<file path="src/rtl/serial_pkg.sv">
// Shared framing constants and state encoding for the byte-link transmitter and receiver.
package serial_pkg;

    typedef enum logic [2:0] {
        IDLE       = 3'd0,
        START      = 3'd1,
        DATA       = 3'd2,
        PARITY_BIT = 3'd3,
        STOP       = 3'd4
    } tx_state_t;

    localparam logic START_BIT = 1'b0;
    localparam logic STOP_BIT  = 1'b1;
    localparam int   DATA_BITS = 8;

    localparam int PAR_NONE = 0;
    localparam int PAR_EVEN = 1;
    localparam int PAR_ODD  = 2;

    // Parity bit that makes the total count of ones even (or odd) over data + parity.
    function automatic logic parity_of(input logic [7:0] b, input int mode);
        return (mode == PAR_ODD) ? ~(^b) : (^b);
    endfunction

endpackage

</file>
<file path="src/rtl/byte_fifo.sv">
// Small byte FIFO with registered full/empty flags and occupancy count.
module byte_fifo #(
    parameter int DEPTH = 4
) (
    input  logic                     clk,
    input  logic                     reset,
    input  logic                     push,
    input  logic                     pop,
    input  logic [7:0]               wdata,
    output logic [7:0]               rdata,
    output logic                     full,
    output logic                     empty,
    output logic [$clog2(DEPTH):0]   count
);
    localparam int AW = $clog2(DEPTH);
    localparam logic [AW:0]   CNT_ONE = 1;
    localparam logic [AW-1:0] PTR_ONE = 1;
    localparam logic [AW:0]   CNT_MAX = DEPTH[AW:0];

    logic [7:0]    mem [DEPTH];
    logic [AW-1:0] wptr;
    logic [AW-1:0] rptr;
    logic          do_push;
    logic          do_pop;
    logic [AW:0]   count_n;

    assign do_push = push && !full;
    assign do_pop  = pop && !empty;
    assign rdata   = mem[rptr];

    always_comb begin
        count_n = count;
        case ({do_push, do_pop})
            2'b10:   count_n = count + CNT_ONE;
            2'b01:   count_n = count - CNT_ONE;
            default: count_n = count;
        endcase
    end

    always_ff @(posedge clk) begin
        if (reset) begin
            wptr  <= '0;
            rptr  <= '0;
            count <= '0;
            full  <= 1'b0;
            empty <= 1'b1;
        end else begin
            if (do_push) wptr <= wptr + PTR_ONE;
            if (do_pop)  rptr <= rptr + PTR_ONE;
            count <= count_n;
            full  <= (count_n == CNT_MAX);
            empty <= (count_n == '0);
        end
    end

    always_ff @(posedge clk) begin
        if (do_push) mem[wptr] <= wdata;
    end

endmodule

</file>
<file path="src/rtl/serial_transmitter_data.sv">
// Serial framer: FIFO-buffered bytes sent as start, 8 data bits LSB first, optional parity, stop bit(s).
//   state      | meaning
//   IDLE       | line high, waiting for a queued byte
//   START      | start bit (0) on the line
//   DATA       | data bit on the line, LSB first
//   PARITY_BIT | parity bit on the line
//   STOP       | stop bit(s) (1) on the line; may pop the next byte with no gap
module serial_transmitter_data
    import serial_pkg::*;
#(
    parameter int FIFO_DEPTH = 4,
    parameter int STOP_BITS  = 1,
    parameter int PARITY     = 0
) (
    input  logic       clk,
    input  logic       reset,
    input  logic       in_valid,
    output logic       in_ready,
    input  logic [7:0] in_byte,
    output logic       out,
    output logic       busy,
    output logic       frame_start
);
    localparam logic [1:0] STOP_LOAD = 2'(STOP_BITS - 1);
    localparam logic [2:0] LAST_IDX  = 3'(DATA_BITS - 1);

    tx_state_t                      state;
    logic [7:0]                     shift;
    logic [2:0]                     bit_idx;
    logic [1:0]                     stop_cnt;
    logic                           par_bit;

    logic                           fifo_full;
    logic                           fifo_empty;
    logic [7:0]                     fifo_rdata;
    logic [$clog2(FIFO_DEPTH):0]    fifo_count;
    logic                           push;
    logic                           pop;

    assign in_ready = !fifo_full;
    assign push     = in_valid && in_ready;
    assign pop      = !fifo_empty && ((state == IDLE) || (state == STOP && stop_cnt == 2'd0));
    assign busy     = (state != IDLE) || (fifo_count != '0);

    byte_fifo #(.DEPTH(FIFO_DEPTH)) u_fifo (
        .clk   (clk),
        .reset (reset),
        .push  (push),
        .pop   (pop),
        .wdata (in_byte),
        .rdata (fifo_rdata),
        .full  (fifo_full),
        .empty (fifo_empty),
        .count (fifo_count)
    );

    always_ff @(posedge clk) begin
        if (reset) begin
            state       <= IDLE;
            out         <= STOP_BIT;
            frame_start <= 1'b0;
            shift       <= '0;
            bit_idx     <= '0;
            stop_cnt    <= '0;
            par_bit     <= 1'b0;
        end else begin
            frame_start <= 1'b0;
            case (state)
                IDLE: begin
                    out <= STOP_BIT;
                end
                START: begin
                    out     <= shift[0];
                    shift   <= {1'b0, shift[7:1]};
                    bit_idx <= '0;
                    state   <= DATA;
                end
                DATA: begin
                    if (bit_idx == LAST_IDX) begin
                        if (PARITY != PAR_NONE) begin
                            out   <= par_bit;
                            state <= PARITY_BIT;
                        end else begin
                            out      <= STOP_BIT;
                            stop_cnt <= STOP_LOAD;
                            state    <= STOP;
                        end
                    end else begin
                        out     <= shift[0];
                        shift   <= {1'b0, shift[7:1]};
                        bit_idx <= bit_idx + 3'd1;
                    end
                end
                PARITY_BIT: begin
                    out      <= STOP_BIT;
                    stop_cnt <= STOP_LOAD;
                    state    <= STOP;
                end
                STOP: begin
                    if (stop_cnt != 2'd0) begin
                        stop_cnt <= stop_cnt - 2'd1;
                    end else begin
                        state <= IDLE;
                    end
                end
                default: begin
                    out   <= STOP_BIT;
                    state <= IDLE;
                end
            endcase
            // A pop overrides the idle/stop handling above and launches the next frame.
            if (pop) begin
                shift       <= fifo_rdata;
                par_bit     <= parity_of(fifo_rdata, PARITY);
                out         <= START_BIT;
                frame_start <= 1'b1;
                state       <= START;
            end
        end
    end

endmodule

</file>
<file path="config.mk">
export PLATFORM = asap7
export DESIGN_NAME = serial_transmitter_data
export DESIGN_NICKNAME = d
export VERILOG_FILES = /design/src/rtl/serial_pkg.sv /design/src/rtl/byte_fifo.sv /design/src/rtl/serial_transmitter_data.sv
export SDC_FILE = /design/constraint.sdc
export NUM_CORES = 1
export LEC_CHECK = 0
export BUFFER_PORTS_ARGS = -buffer_cell BUFx2_ASAP7_75t_R
export CAP_MARGIN = 5
export CORE_ASPECT_RATIO = 1.2
export CORE_MARGIN = 1
export CORE_UTILIZATION = 35
export CORNER = BC
export CTS_CLUSTER_DIAMETER = 8
export DETAILED_ROUTE_END_ITERATION = 10
export SLEW_MARGIN = 10
export SYNTH_ARGS = -nofsm -noshare
export SYNTH_HDL_FRONTEND = slang
export SYNTH_SLANG_ARGS = --single-unit
</file>
<file path="constraint.sdc">
# times in ps, capacitances in fF
create_clock -name clk -period 313 [get_ports clk]
set_input_delay 62.6 -clock clk [delete_from_list [all_inputs] [get_ports clk]]
set_output_delay 62.6 -clock clk [all_outputs]
set_load 10 [all_outputs]
</file>
# After elaboration in Yosys (flattened, before gate mapping)
# Memories as Yosys holds them, arrays and structs flattened. A register that Yosys moved wholly into a read port is not among the register bits.
# Index checks and enable logic that the tools add are counted.
# op_classes
add_sub_neg	6
n_bitwise	1
muxes	21
n_reduce_logical	24
n_eq_ne	17
# op_table
cell	count
$mux W8	2
$pmux W8 S2	1
$pmux W3 S5	1
$pmux W3 S2	2
$reduce_bool A3 Y1	4
$eq A3 B3 Y1 const B	3
$mux W3	3
$ne A3 B2 Y1 const B	3
$reduce_and A3 Y1	3
$mux W2	4
$add A3 B1 Y3 const B	2
$eq A3 B2 Y1 const B	2
$logic_not A3 Y1	2
$mux W1	6
$ne A2 B1 Y1 const B	3
$ne A2 B2 Y1 const B	3
$pmux W2 S3	1
$logic_and A1 B1 Y1	5
$add A2 B1 Y2 const B	2
$reduce_and A2 Y1	2
$reduce_bool A2 Y1	2
$eq A3 B1 Y1 const B	1
$pmux W1 S3	1
$sub A3 B1 Y3 const B	1
other kinds (8)	10
# word_totals
out_inout_bits	4
ram_bits	32
mem_count	1
elab_cells	82
inputBits	11
reg_bits	27
# mem_list
name	words	width	read_ports	rd_ports_with_merged_regs	wr	line_no	source
u_fifo.mem	4	8	1	1	1	byte_fifo.sv:20	logic [7:0] mem [DEPTH];

# Logic depth before layout (Yosys ltp)
# Gate-level depths: netlist (run 1).
# depth
depth_word	8
mapped_depth	6
depth_no_buf	4

# Modules after synthesis
# From an unflattened synthesis (run 1), not the netlist that was laid out.
# hier_totals
cells_unflattened	336
hier_area_um2	44.819
# by_module_without_submodules
mod	cells_each	n_inst	area_per_inst_um2	seq_area_each_um2
byte_fifo	223	1	29.058	12.539
serial_transmitter_data	113	1	15.761	5.249

# Worst setup path after synthesis (run 1)
# No wires, ideal clock.
# synth_timing
path_type	reg-to-reg
from	register u_fifo.full
to	memory u_fifo.mem[3][6]
n_path_buf	2
synth_period_minus_slack_ps	196.1
setup_ps	15.0
stages_incl_launch_ff	7
arrival_ps	181.1
slack_ps	116.9
required_time_ps	298.0
path_cell_list	DFFHQNx1 > NAND2x1 > OR3x1 > BUFx3 > BUFx3 > NAND2x1 > OA21x2
# synth_between
elab_chain_cells	5
# synth_lines
element	line_no	source
start, declared	byte_fifo.sv:11	output logic full,
start signal, assigned	byte_fifo.sv:51	full <= (count_n == CNT_MAX);
$logic_not A1 Y1 *	byte_fifo.sv:27, serial_transmitter_data.sv:40	
$logic_and A1 B1 Y1	serial_transmitter_data.sv:41	assign push = in_valid && in_ready;
$logic_and A1 B1 Y1 *	byte_fifo.sv:27	assign do_push = push && !full;
$mux W1 *	byte_fifo.sv:57	if (do_push) mem[wptr] <= wdata;
$mux W1 (implied by the code) *	byte_fifo.sv:57	
end, declared	byte_fifo.sv:20	
# Every way passes the cells marked *; elsewhere a longest branch is shown, timed or not.

# Final worst setup path (run 1)
# layout_timing
from	register state[1]
to	output port busy
# layout_between
elab_chain_cells	2
# layout_lines
element	line_no	source
start, declared	serial_transmitter_data.sv:27	tx_state_t state;
start signal, assigned	serial_transmitter_data.sv:59	state <= IDLE;
start signal, assigned	serial_transmitter_data.sv:76	state <= DATA;
start signal, assigned	serial_transmitter_data.sv:82	state <= PARITY_BIT;
$reduce_bool A3 Y1	serial_transmitter_data.sv:43	assign busy = (state != IDLE) || (fifo_count != '0);
$logic_or A1 B1 Y1	serial_transmitter_data.sv:43	
end, declared	serial_transmitter_data.sv:21	output logic busy,
# No other way between the ends.

==> results of run 1 <==
[final cells by class]
| type | count | share of cell area |
|---|---|---|
| Inverter | 38 | 0.0358 |
| Clock inverter | 3 | 0.00565 |
| Multi-Input combinational cell | 211 | 0.455 |
| Sequential cell | 61 | 0.383 |
| Timing Repair Buffer | 15 | 0.0239 |
| Clock buffer | 13 | 0.0417 |
| Tap cell | 88 | 0.0552 |
[layout by cell type (no fill, tap or decap)]
cell type,n
AND2x2,7
AND3x1,12
AND4x1,1
AND4x2,4
AND5x1,2
AO21x1,36
AO221x2,9
AOI21x1,8
BUFx2,16
BUFx24,2
BUFx3,1
BUFx4,9
DFFHQNx1,61
INVx1,38
INVx3,2
INVx6,1
NAND2x1,30
NAND2x2,1
NAND3x1,1
NOR2x1,27
OA211x2,22
OA21x2,25
OAI21x1,7
OR2x2,1
OR3x1,11
OR4x1,3
OR5x1,2
XNOR2x2,1
XOR2x2,1
[sequential cells by signal (all words and copies together), names as in the netlist, named ones only]
name	cells
shift	8
stop_cnt	2
u_fifo.mem	32
frame_start	1
u_fifo.count	3
u_fifo.empty	1
bit_idx	3
u_fifo.rptr	2
u_fifo.wptr	2
out	1
state	3
u_fifo.full	1
[metal layers]
metal | vias up | GRT usage
M1 | 1146 | -
M3 | 98 | 0.101
M6 | 0 | 0
M7 | - | 0
M2 | 1517 | 0.120
M5 | 0 | 0.0161
M4 | 17 | 0.0210
[worst max-delay path by stage]
| stage | start | endpoint | slack, ps |
|---|---|---|---|
| 3_5_place_dp | reset | shift[1] | 76 |
| 5_1_grt | state[1] | busy | 53 |
| 6_report | state[1] | busy | 61 |
| 3_3_place_gp | reset | shift[2] | 76 |
| 2_1_floorplan | u_fifo.full | u_fifo.mem[3][6] | 117 |
| 4_1_cts | state[1] | busy | 59 |
[logic make-up (layout without fill, tap and decap cells)]
kind of cell | after synthesis | count (layout) | share of synthesized area
AND/OR/NAND/NOR | 102 | 102 | 0.217
AO/OA/AOI/OAI | 107 | 107 | 0.266
flip-flops | 61 | 61 | 0.414
XOR/XNOR | 2 | 2 | 0.00746
buffers and inverters | 64 | 69 | 0.0953
[critical path, cell delays in order, from the launching register on]
cell	delay (ps)
DFFHQNx1	58
NAND2x1	16
INVx1	9
AND5x1	30
INVx1	6
BUFx2	25
[power groups by stage]
stage / Clock, mW / Combinational, mW / Sequential [mW]
6_report: 0.286 / 0.344 / 0.518
5_1_grt: 0.296 / 0.363 / 0.524
4_1_cts: 0.289 / 0.346 / 0.519
3_5_place_dp: 0 / 0.344 / 0.530
3_3_place_gp: 0 / 0.341 / 0.529
2_1_floorplan: 0 / 0.339 / 0.517
[through the flow]
stage	util	hold slack, ps	power (mW)	std cells	area [sq um]
2_1_floorplan	-	44.1	0.856	336	43.0
3_3_place_gp	0.371	45.0	0.871	413	44.3
3_5_place_dp	0.371	45.0	0.874	413	44.3
4_1_cts	0.389	30.7	1.15	429	46.5
5_1_grt	0.389	30.1	1.18	429	46.5
6_report	0.389	32.1	1.15	429	46.5
==> reports/summary.txt, run 1 <==
minimum clock period: 252 ps
final worst slack: 60.6 ps
CP Capture Type: primary output
Post-Synthesis Cells: 336
largest net degree at the start of global routing: 33
P_sw: 0.352 mW
top-count cell post-synth: DFFHQNx1
post-synthesis async set-or-reset flop share: 0
core area: 119 sq um
Die Area: 171 sq um
total CTS buffers: 9
peak supply drop: 7.45 mV
Vias per Instance: 6.48
Post-synth top flop: DFFHQNx1
Flop pwr share: 0.452
Ports: 15
Clock Tree Root: BUFx4
setup TNS: 0 ps
Die H: 14.1 um
kind of critical path: reg -> out
Worst EP required: 250 ps
nets: 347
Multi-input gate area: 21.1 sq um
Worst-path clk slew: 17 ps
Max Cap Viol: 0
Hold Violations, Final: 0
Fmax: 3960 MHz
GRT overflow: 0
Register Area: 17.8 sq um
Reg2Reg Setup Slack: 115 ps
largest cells by area after synthesis: DFFHQNx1 41%, AO21x1 7.3%, NAND2x1 6.1%, OA211x2 6.0%, OA21x2 5.9%
RSZ-0062 raised after global routing: no
register area share after synthesis: 0.414
clock sink count: 61
cell taking the most area after synthesis: DFFHQNx1
fillers: 579
width of the chip: 12.1 um
highest metal used: M5
worst min-delay path category: in -> reg
warnings from Yosys: 1
Syn Nets: 347
Layout area overhead: 8.00%
Cell Area, Synth: 43.0 sq um
Max-slew headroom: 0.641
outcome: finished clean
Reg2Reg Depth: 4
Final Cycle Share: 0.807
Yosys cell types: 27
Layout Skew: 2.65 ps
cell internal pwr: 0.796 mW
Switching Share: 0.307
#FFs+latches synth: 61
Crit Reg-Reg Endpoint: shift[1]
M3 Wirelength: 334 um
fraction of layout cells with a size suffix above 1: 0.299
HP Start: in_byte[2]
DP HPWL: 464 um
Post-DRT Antenna Nets: 0
setup bufs post-CTS: 0
vias in the first global route: 2,589
Logic pwr share: 0.300
pwr dens: 24,700 mW/mm^2
GRT Resource Usage Total: 0.0531
Endpoint, Worst Hold: u_fifo.mem[1][2]
Critical Path AT: 190 ps
WL M2: 310 um
Slew @ Worst Pin: 115 ps
Initial Utilization: 0.360
Synth top area share: 0.414
clk buf depth: 2
CTS resizes: 0
DRT iter0 DRCs: 76
std cell rows: 44
Mean Syn Cell Area: 0.128 sq um
CTS tree: built
n_diodes: 0
DRC Markers: 0
Hold Path Cell Cnt: 2
drt first pass iters: 3
IO Port Bufs: 14
max-slew violations: 0
detailed-route wire length per cell: 1.62 um
clock share of power: 0.249
Synth top cells by count: 61 x DFFHQNx1, 38 x INVx1, 36 x AO21x1
CP max FO: 8
reg-to-reg critical path startpoint: state[0]
first-pass GRT wire length: 1170 um
Setup WS pre-CTS: 75.8 ps
H-tree depth: 3
setup violators final: 0
routed wl M4: 37 um
worst-skew pair later-pin latency: 46 ps
total number of vias: 2,778
Routed Wire Length: 696 um
cts hold-fix bufs: 0
Static Leak: 27.8 nW
Critical Path Start Type: flip-flop
Final Wtd Congestion: 0.507
Power figures use the tool's default switching activity.
==> run 2: changes to the inputs <==
clock period = 260 ps   (was 313 ps; I/O delays follow)
==> run 2 against run 1 <==
- sequential power is 20% higher
- utilization is 0.29 points lower
- cell count is 0.23% higher
- critical path type unchanged
==> reports/summary.txt, run 2 (synthesis gave the netlist of run 1 again) <==
Vias per Instance: 6.39 (-1.4%)
CP max FO: 8 (unchanged)
final worst slack: 15.9 ps (-44.7 ps)
Post-DRT Antenna Nets: 0 (unchanged)
largest net degree at the start of global routing: 33 (unchanged)
Setup WS pre-CTS: 57.3 ps (-18.4 ps)
RSZ-0062 raised after global routing: no
GRT overflow: 0 (unchanged)
Fmax: 4100 MHz
minimum clock period: 244 ps
Worst-path clk slew: 16 ps (about the same)
most frequent cells in the layout: 61 x DFFHQNx1, 38 x INVx1, 36 x AO21x1, 30 x NAND2x1, 27 x NOR2x1
worst min-delay path category: in -> reg
Max Cap Viol: 0 (unchanged)
Finished Cell Area: 46.1 sq um (-0.75%)
setup violators final: 0 (unchanged)
WL M2: 300 um (-3.2%)
Worst EP required: 208 ps (-42 ps)
Hold Violations, Final: 0 (unchanged)
clock sink count: 61 (unchanged)
Final Wtd Congestion: 0.519 (+2.2%)
registers with the most flip-flops: u_fifo.mem: 32 flops, shift: 8 flops
DRC Markers: 0 (unchanged)
CTS tree: built
crit-path cells: NAND2x1 -> INVx1 -> AND5x1 -> INVx1 -> BUFx2
width of the chip: 12.1 um (unchanged)
vias in the first global route: 2,557 (-1.2%)
kind of critical path: reg -> out
CP Capture Type: primary output
n_diodes: 0 (unchanged)
Layout Skew: 3.61 ps (+0.959 ps)
max-slew violations: 0 (unchanged)
max reg flops: 32 (unchanged)
first-pass GRT wire length: 1130 um (-3.8%)
routed wl M4: 41 um (+11%)
crit path max-delay cell type: DFFHQNx1
Die H: 14.1 um (unchanged)
Static Leak: 27.4 nW (-1.6%)
pwr dens: 28,600 mW/mm^2 (+16%)
peak supply drop: 6.20 mV (-17%)
outcome: finished clean
Crit path top cell by count: INVx1
commonest non-fill, non-tap cell in the layout: DFFHQNx1
total CTS buffers: 9 (unchanged)
Die Area: 171 sq um (unchanged)
DRT iter0 DRCs: 83 (+9.2%)
H-tree depth: 3 (unchanged)
M3 Wirelength: 316 um (-5.4%)
cts hold-fix bufs: 0 (unchanged)
DP HPWL: 458 um (-1.3%)
Layout area overhead: 7.19%
Reg with most FFs: u_fifo.mem
IO Port Bufs: 14 (unchanged)
Critical Path Max Stage Delay: 57 ps (about the same)
core area: 119 sq um (unchanged)
nets: 348 (+0.29%)
Routed Wire Length: 675 um (-3.0%)
setup bufs post-CTS: 0 (unchanged)
drt first pass iters: 4 (+1)
Ports: 15 (unchanged)
Slew @ Worst Pin: 112 ps (-3.29 ps)
Critical Path Start Type: flip-flop
CTS resizes: 0 (unchanged)
total number of vias: 2,746 (-1.2%)
Max-slew headroom: 0.651 (+0.0103)
clk buf depth: 2 (unchanged)
area post-placement: 44.3 sq um (+0.20%)
setup TNS: 0 ps (unchanged)
std cell rows: 44 (unchanged)
GRT Resource Usage Total: 0.0511 (-0.00199)
worst-skew pair later-pin latency: 47 ps (about the same)
detailed-route wire length per cell: 1.57 um (-3.2%)
Critical Path AT: 192 ps (+2 ps)
Final Cycle Share: 0.939
Clock Tree Root: BUFx4
highest metal used: M5
fraction of layout cells with a size suffix above 1: 0.301 (+0.00205)
Initial Utilization: 0.360 (unchanged)
## run 2: changes by cell type in the layout (fill, tap and decap cells not counted), sizes merged
cell	change
BUF	+2
INV	-1
## run 2: worst paths after layout
check | startpoint | cells after the start | end | slack [ps]
worst min register to register | u_fifo.mem[3][6] | 2 | u_fifo.mem[3][6] | 46
worst min-delay path | in_byte[3] | 2 | u_fifo.mem[1][3] | 21
worst max register to register | state[0] | 4 | shift[4] | 64
worst max-delay path | state[1] | 5 | busy | 16
## run 2: worst max-delay path, delay by kind of cell (launching register included)
family                 cells  cell delay [ps]
DFF                        1               57
and+or+nand+nor            2               47
buffers and inverters      3               40
## run 2: per-layer routing
layer	global-route usage	vias to the layer above
M7	0	-
M6	0	0
M5	0.0217	0
M4	0.0171	19
M3	0.0980	110
M2	0.113	1469
M1	-	1148
## run 2: report_power, final
group	leakage, nW	switching [mW]	internal (mW)	total, mW
clock network	1.36	0.132	0.149	0.281
logic	16.6	0.194	0.219	0.413
registers	9.42	0.0858	0.538	0.624
## run 2: stage by stage
stage	power (mW)	instances	utilization	hold WS, ps
after global placement	1.05	414	0.372	45.0
final	1.32	430	0.386	21.4
after detailed placement	1.05	414	0.372	44.8
after CTS	1.32	430	0.386	20.8
after global routing	1.36	430	0.386	19.0
after floorplan	1.03	336	-	44.1
## run 2: cell type report
cell class	count	area (sq um)
Inverter	38	1.66
Clock buffer	14	1.62
Multi-Input combinational cell	211	21.1
Timing Repair Buffer	16	1.20
Sequential cell	61	17.8
Tap cell	88	2.57
Fill cell	617	73.2
Clock inverter	2	0.146
==> run 3: changes to the inputs <==
CORE_UTILIZATION = 60   (was 35)
PLACE_DENSITY = 0.83   (was default)
SLEW_MARGIN = 20   (was 10)
==> run 3 against run 2 <==
- clock skew rose by 0.51 ps
- register-to-register slack about the same
- clock power is 6% higher
- power rose by 1.3%
- sequential cell count is the same
- utilization is 26 points higher
- cell count fell by 4.7%
- sequential power about the same
- first-iteration DRC count fell by 36%
- critical endpoint unchanged
- largest cell class unchanged
==> reports/summary.txt, run 3 (synthesis gave the netlist of run 1 again) <==
minimum clock period: 244 ps (+0.295 ps)
Max-slew headroom: 0.650 (-0.00144)
cts hold-fix bufs: 0 (unchanged)
GRT overflow: 0 (unchanged)
Register Area: 17.8 sq um (unchanged)
registers with the most flip-flops: u_fifo.mem: 32 flops, shift: 8 flops
kind of critical path: reg -> out
Worst EP required: 208 ps (about the same)
setup TNS: 0 ps (unchanged)
width of the chip: 9.73 um (-20%)
crit-path cells: NAND2x1 -> INVx1 -> AND5x1 -> INVx1 -> BUFx2
RSZ-0062 raised after global routing: no
M3 Wirelength: 311 um (-1.6%)
placed cells: 394 (-4.8%)
Routed Wire Length: 630 um (-6.7%)
largest net degree at the start of global routing: 33 (unchanged)
Vias per Instance: 6.68 (+4.6%)
worst-skew pair later-pin latency: 45 ps (-2 ps)
Final Wtd Congestion: 0.555 (+7.0%)
Critical Path Max Stage Delay: 59 ps (+2 ps)
first-pass GRT wire length: 1090 um (-3.3%)
DRT iter0 DRCs: 53 (-36%)
CTS resizes: 0 (unchanged)
crit path max-delay cell type: DFFHQNx1
Slew @ Worst Pin: 112 ps (+0.460 ps)
fraction of layout cells with a size suffix above 1: 0.301 (unchanged)
std cell rows: 34 (-23%)
setup violators final: 0 (unchanged)
fillers: 382 (-38%)
CP Capture Type: primary output
Max Cap Viol: 0 (unchanged)
most frequent cells in the layout: 61 x DFFHQNx1, 38 x INVx1, 36 x AO21x1, 30 x NAND2x1, 27 x NOR2x1
routed wl M4: 45 um (+9.8%)
setup bufs post-CTS: 0 (unchanged)
DP HPWL: 442 um (-3.6%)
GRT Resource Usage Total: 0.0753 (+0.0241)
CTS tree: built
Layout Skew: 4.12 ps (+0.509 ps)
H-tree depth: 3 (unchanged)
Final Cycle Share: 0.940 (+0.00114)
Static Leak: 27.5 nW (+0.62%)
Multi-input gate area: 21.1 sq um (unchanged)
drt first pass iters: 4 (unchanged)
vias in the first global route: 2,613 (+2.2%)
IO Port Bufs: 14 (unchanged)
peak supply drop: 5.34 mV (-14%)
pwr dens: 29,300 mW/mm^2 (+2.3%)
outcome: finished clean
Fmax: 4090 MHz (-0.12%)
Crit path top cell by count: INVx1
clock sink count: 61 (unchanged)
WL M2: 259 um (-14%)
Hold Violations, Final: 0 (unchanged)
CP max FO: 8 (unchanged)
detailed-route wire length per cell: 1.54 um (-2.1%)
nets: 348 (unchanged)
max reg flops: 32 (unchanged)
area post-placement: 43.8 sq um (-1.3%)
Layout area overhead: 6.14%
Clock Tree Root: BUFx2
max-slew violations: 0 (unchanged)
final non-filler cell total: 410 (-4.7%)
Finished Cell Area: 45.7 sq um (-0.98%)
total number of vias: 2,739 (-0.25%)
Critical Path Start Type: flip-flop
Worst-path clk slew: 25 ps (+9 ps)
Reg with most FFs: u_fifo.mem
clk buf depth: 2 (unchanged)
Post-DRT Antenna Nets: 0 (unchanged)
total CTS buffers: 9 (unchanged)
Die Area: 110 sq um (-36%)
Critical Path AT: 192 ps (about the same)
Die H: 11.3 um (-20%)
Ports: 15 (unchanged)
core area: 70.4 sq um (-41%)
n_diodes: 0 (unchanged)
worst min-delay path category: in -> reg
Initial Utilization: 0.611 (+0.251)
commonest non-fill, non-tap cell in the layout: DFFHQNx1
DRC Markers: 0 (unchanged)
## run 3: cell types whose count changed in the layout (fill, tap and decap cells not counted)
| cell | delta |
|---|---|
| BUFx4 | -9 |
| BUFx2 | +11 |
| BUFx12 | +1 |
| BUFx24 | +1 |
| BUFx4f | -3 |
| INVx3 | -1 |
## run 3: cell type report
type,count,share of cell area
well taps,68,0.0434
repair buffers,16,0.0262
clock inverters,1,0.00160
clock buffers,15,0.0399
inverters,38,0.0364
flip-flops and latches,61,0.390
multi-input cells,211,0.463
## run 3: stage by stage
| stage | utilization | total power [mW] | hold slack, ps | setup slack, ps |
|---|---|---|---|---|
| finish | 0.649 | 1.34 | 21.1 | 15.6 |
| global route | 0.649 | 1.38 | 18.8 | 7.56 |
| CTS | 0.649 | 1.34 | 21.3 | 16.2 |
| detailed placement | 0.622 | 1.05 | 44.9 | 59.9 |
| global placement | 0.622 | 1.04 | 44.9 | 60.1 |
| floorplan | - | 1.03 | 44.1 | 63.9 |
## run 3: power breakdown
part	internal, mW	switching, mW
Clock	0.169	0.130
Sequential	0.536	0.0867
Combinational	0.219	0.194
## run 3: worst paths after layout
kind	slack, ps	from	endpoint	cells after the start
max	16	state[1]	busy	5
min	21	in_byte[3]	u_fifo.mem[0][3]	2
max reg2reg	65	state[0]	shift[0]	4
min reg2reg	45	u_fifo.mem[3][5]	u_fifo.mem[3][5]	2
## run 3: critical path, delay by kind of cell, from the launching register on
kind | cells | cell delay, ps
DFF | 1 | 59
and+or+nand+nor | 2 | 47
buffers and inverters | 3 | 40
## run 3: routing by layer
layer | global-route usage | share of wire | vias to the layer above
M7 | 0 | 0 | -
M6 | 0 | 0 | 0
M5 | 0.0216 | 0.021 | 0
M4 | 0.0277 | 0.071 | 14
M3 | 0.156 | 0.49 | 119
M2 | 0.161 | 0.41 | 1458
M1 | - | - | 1148
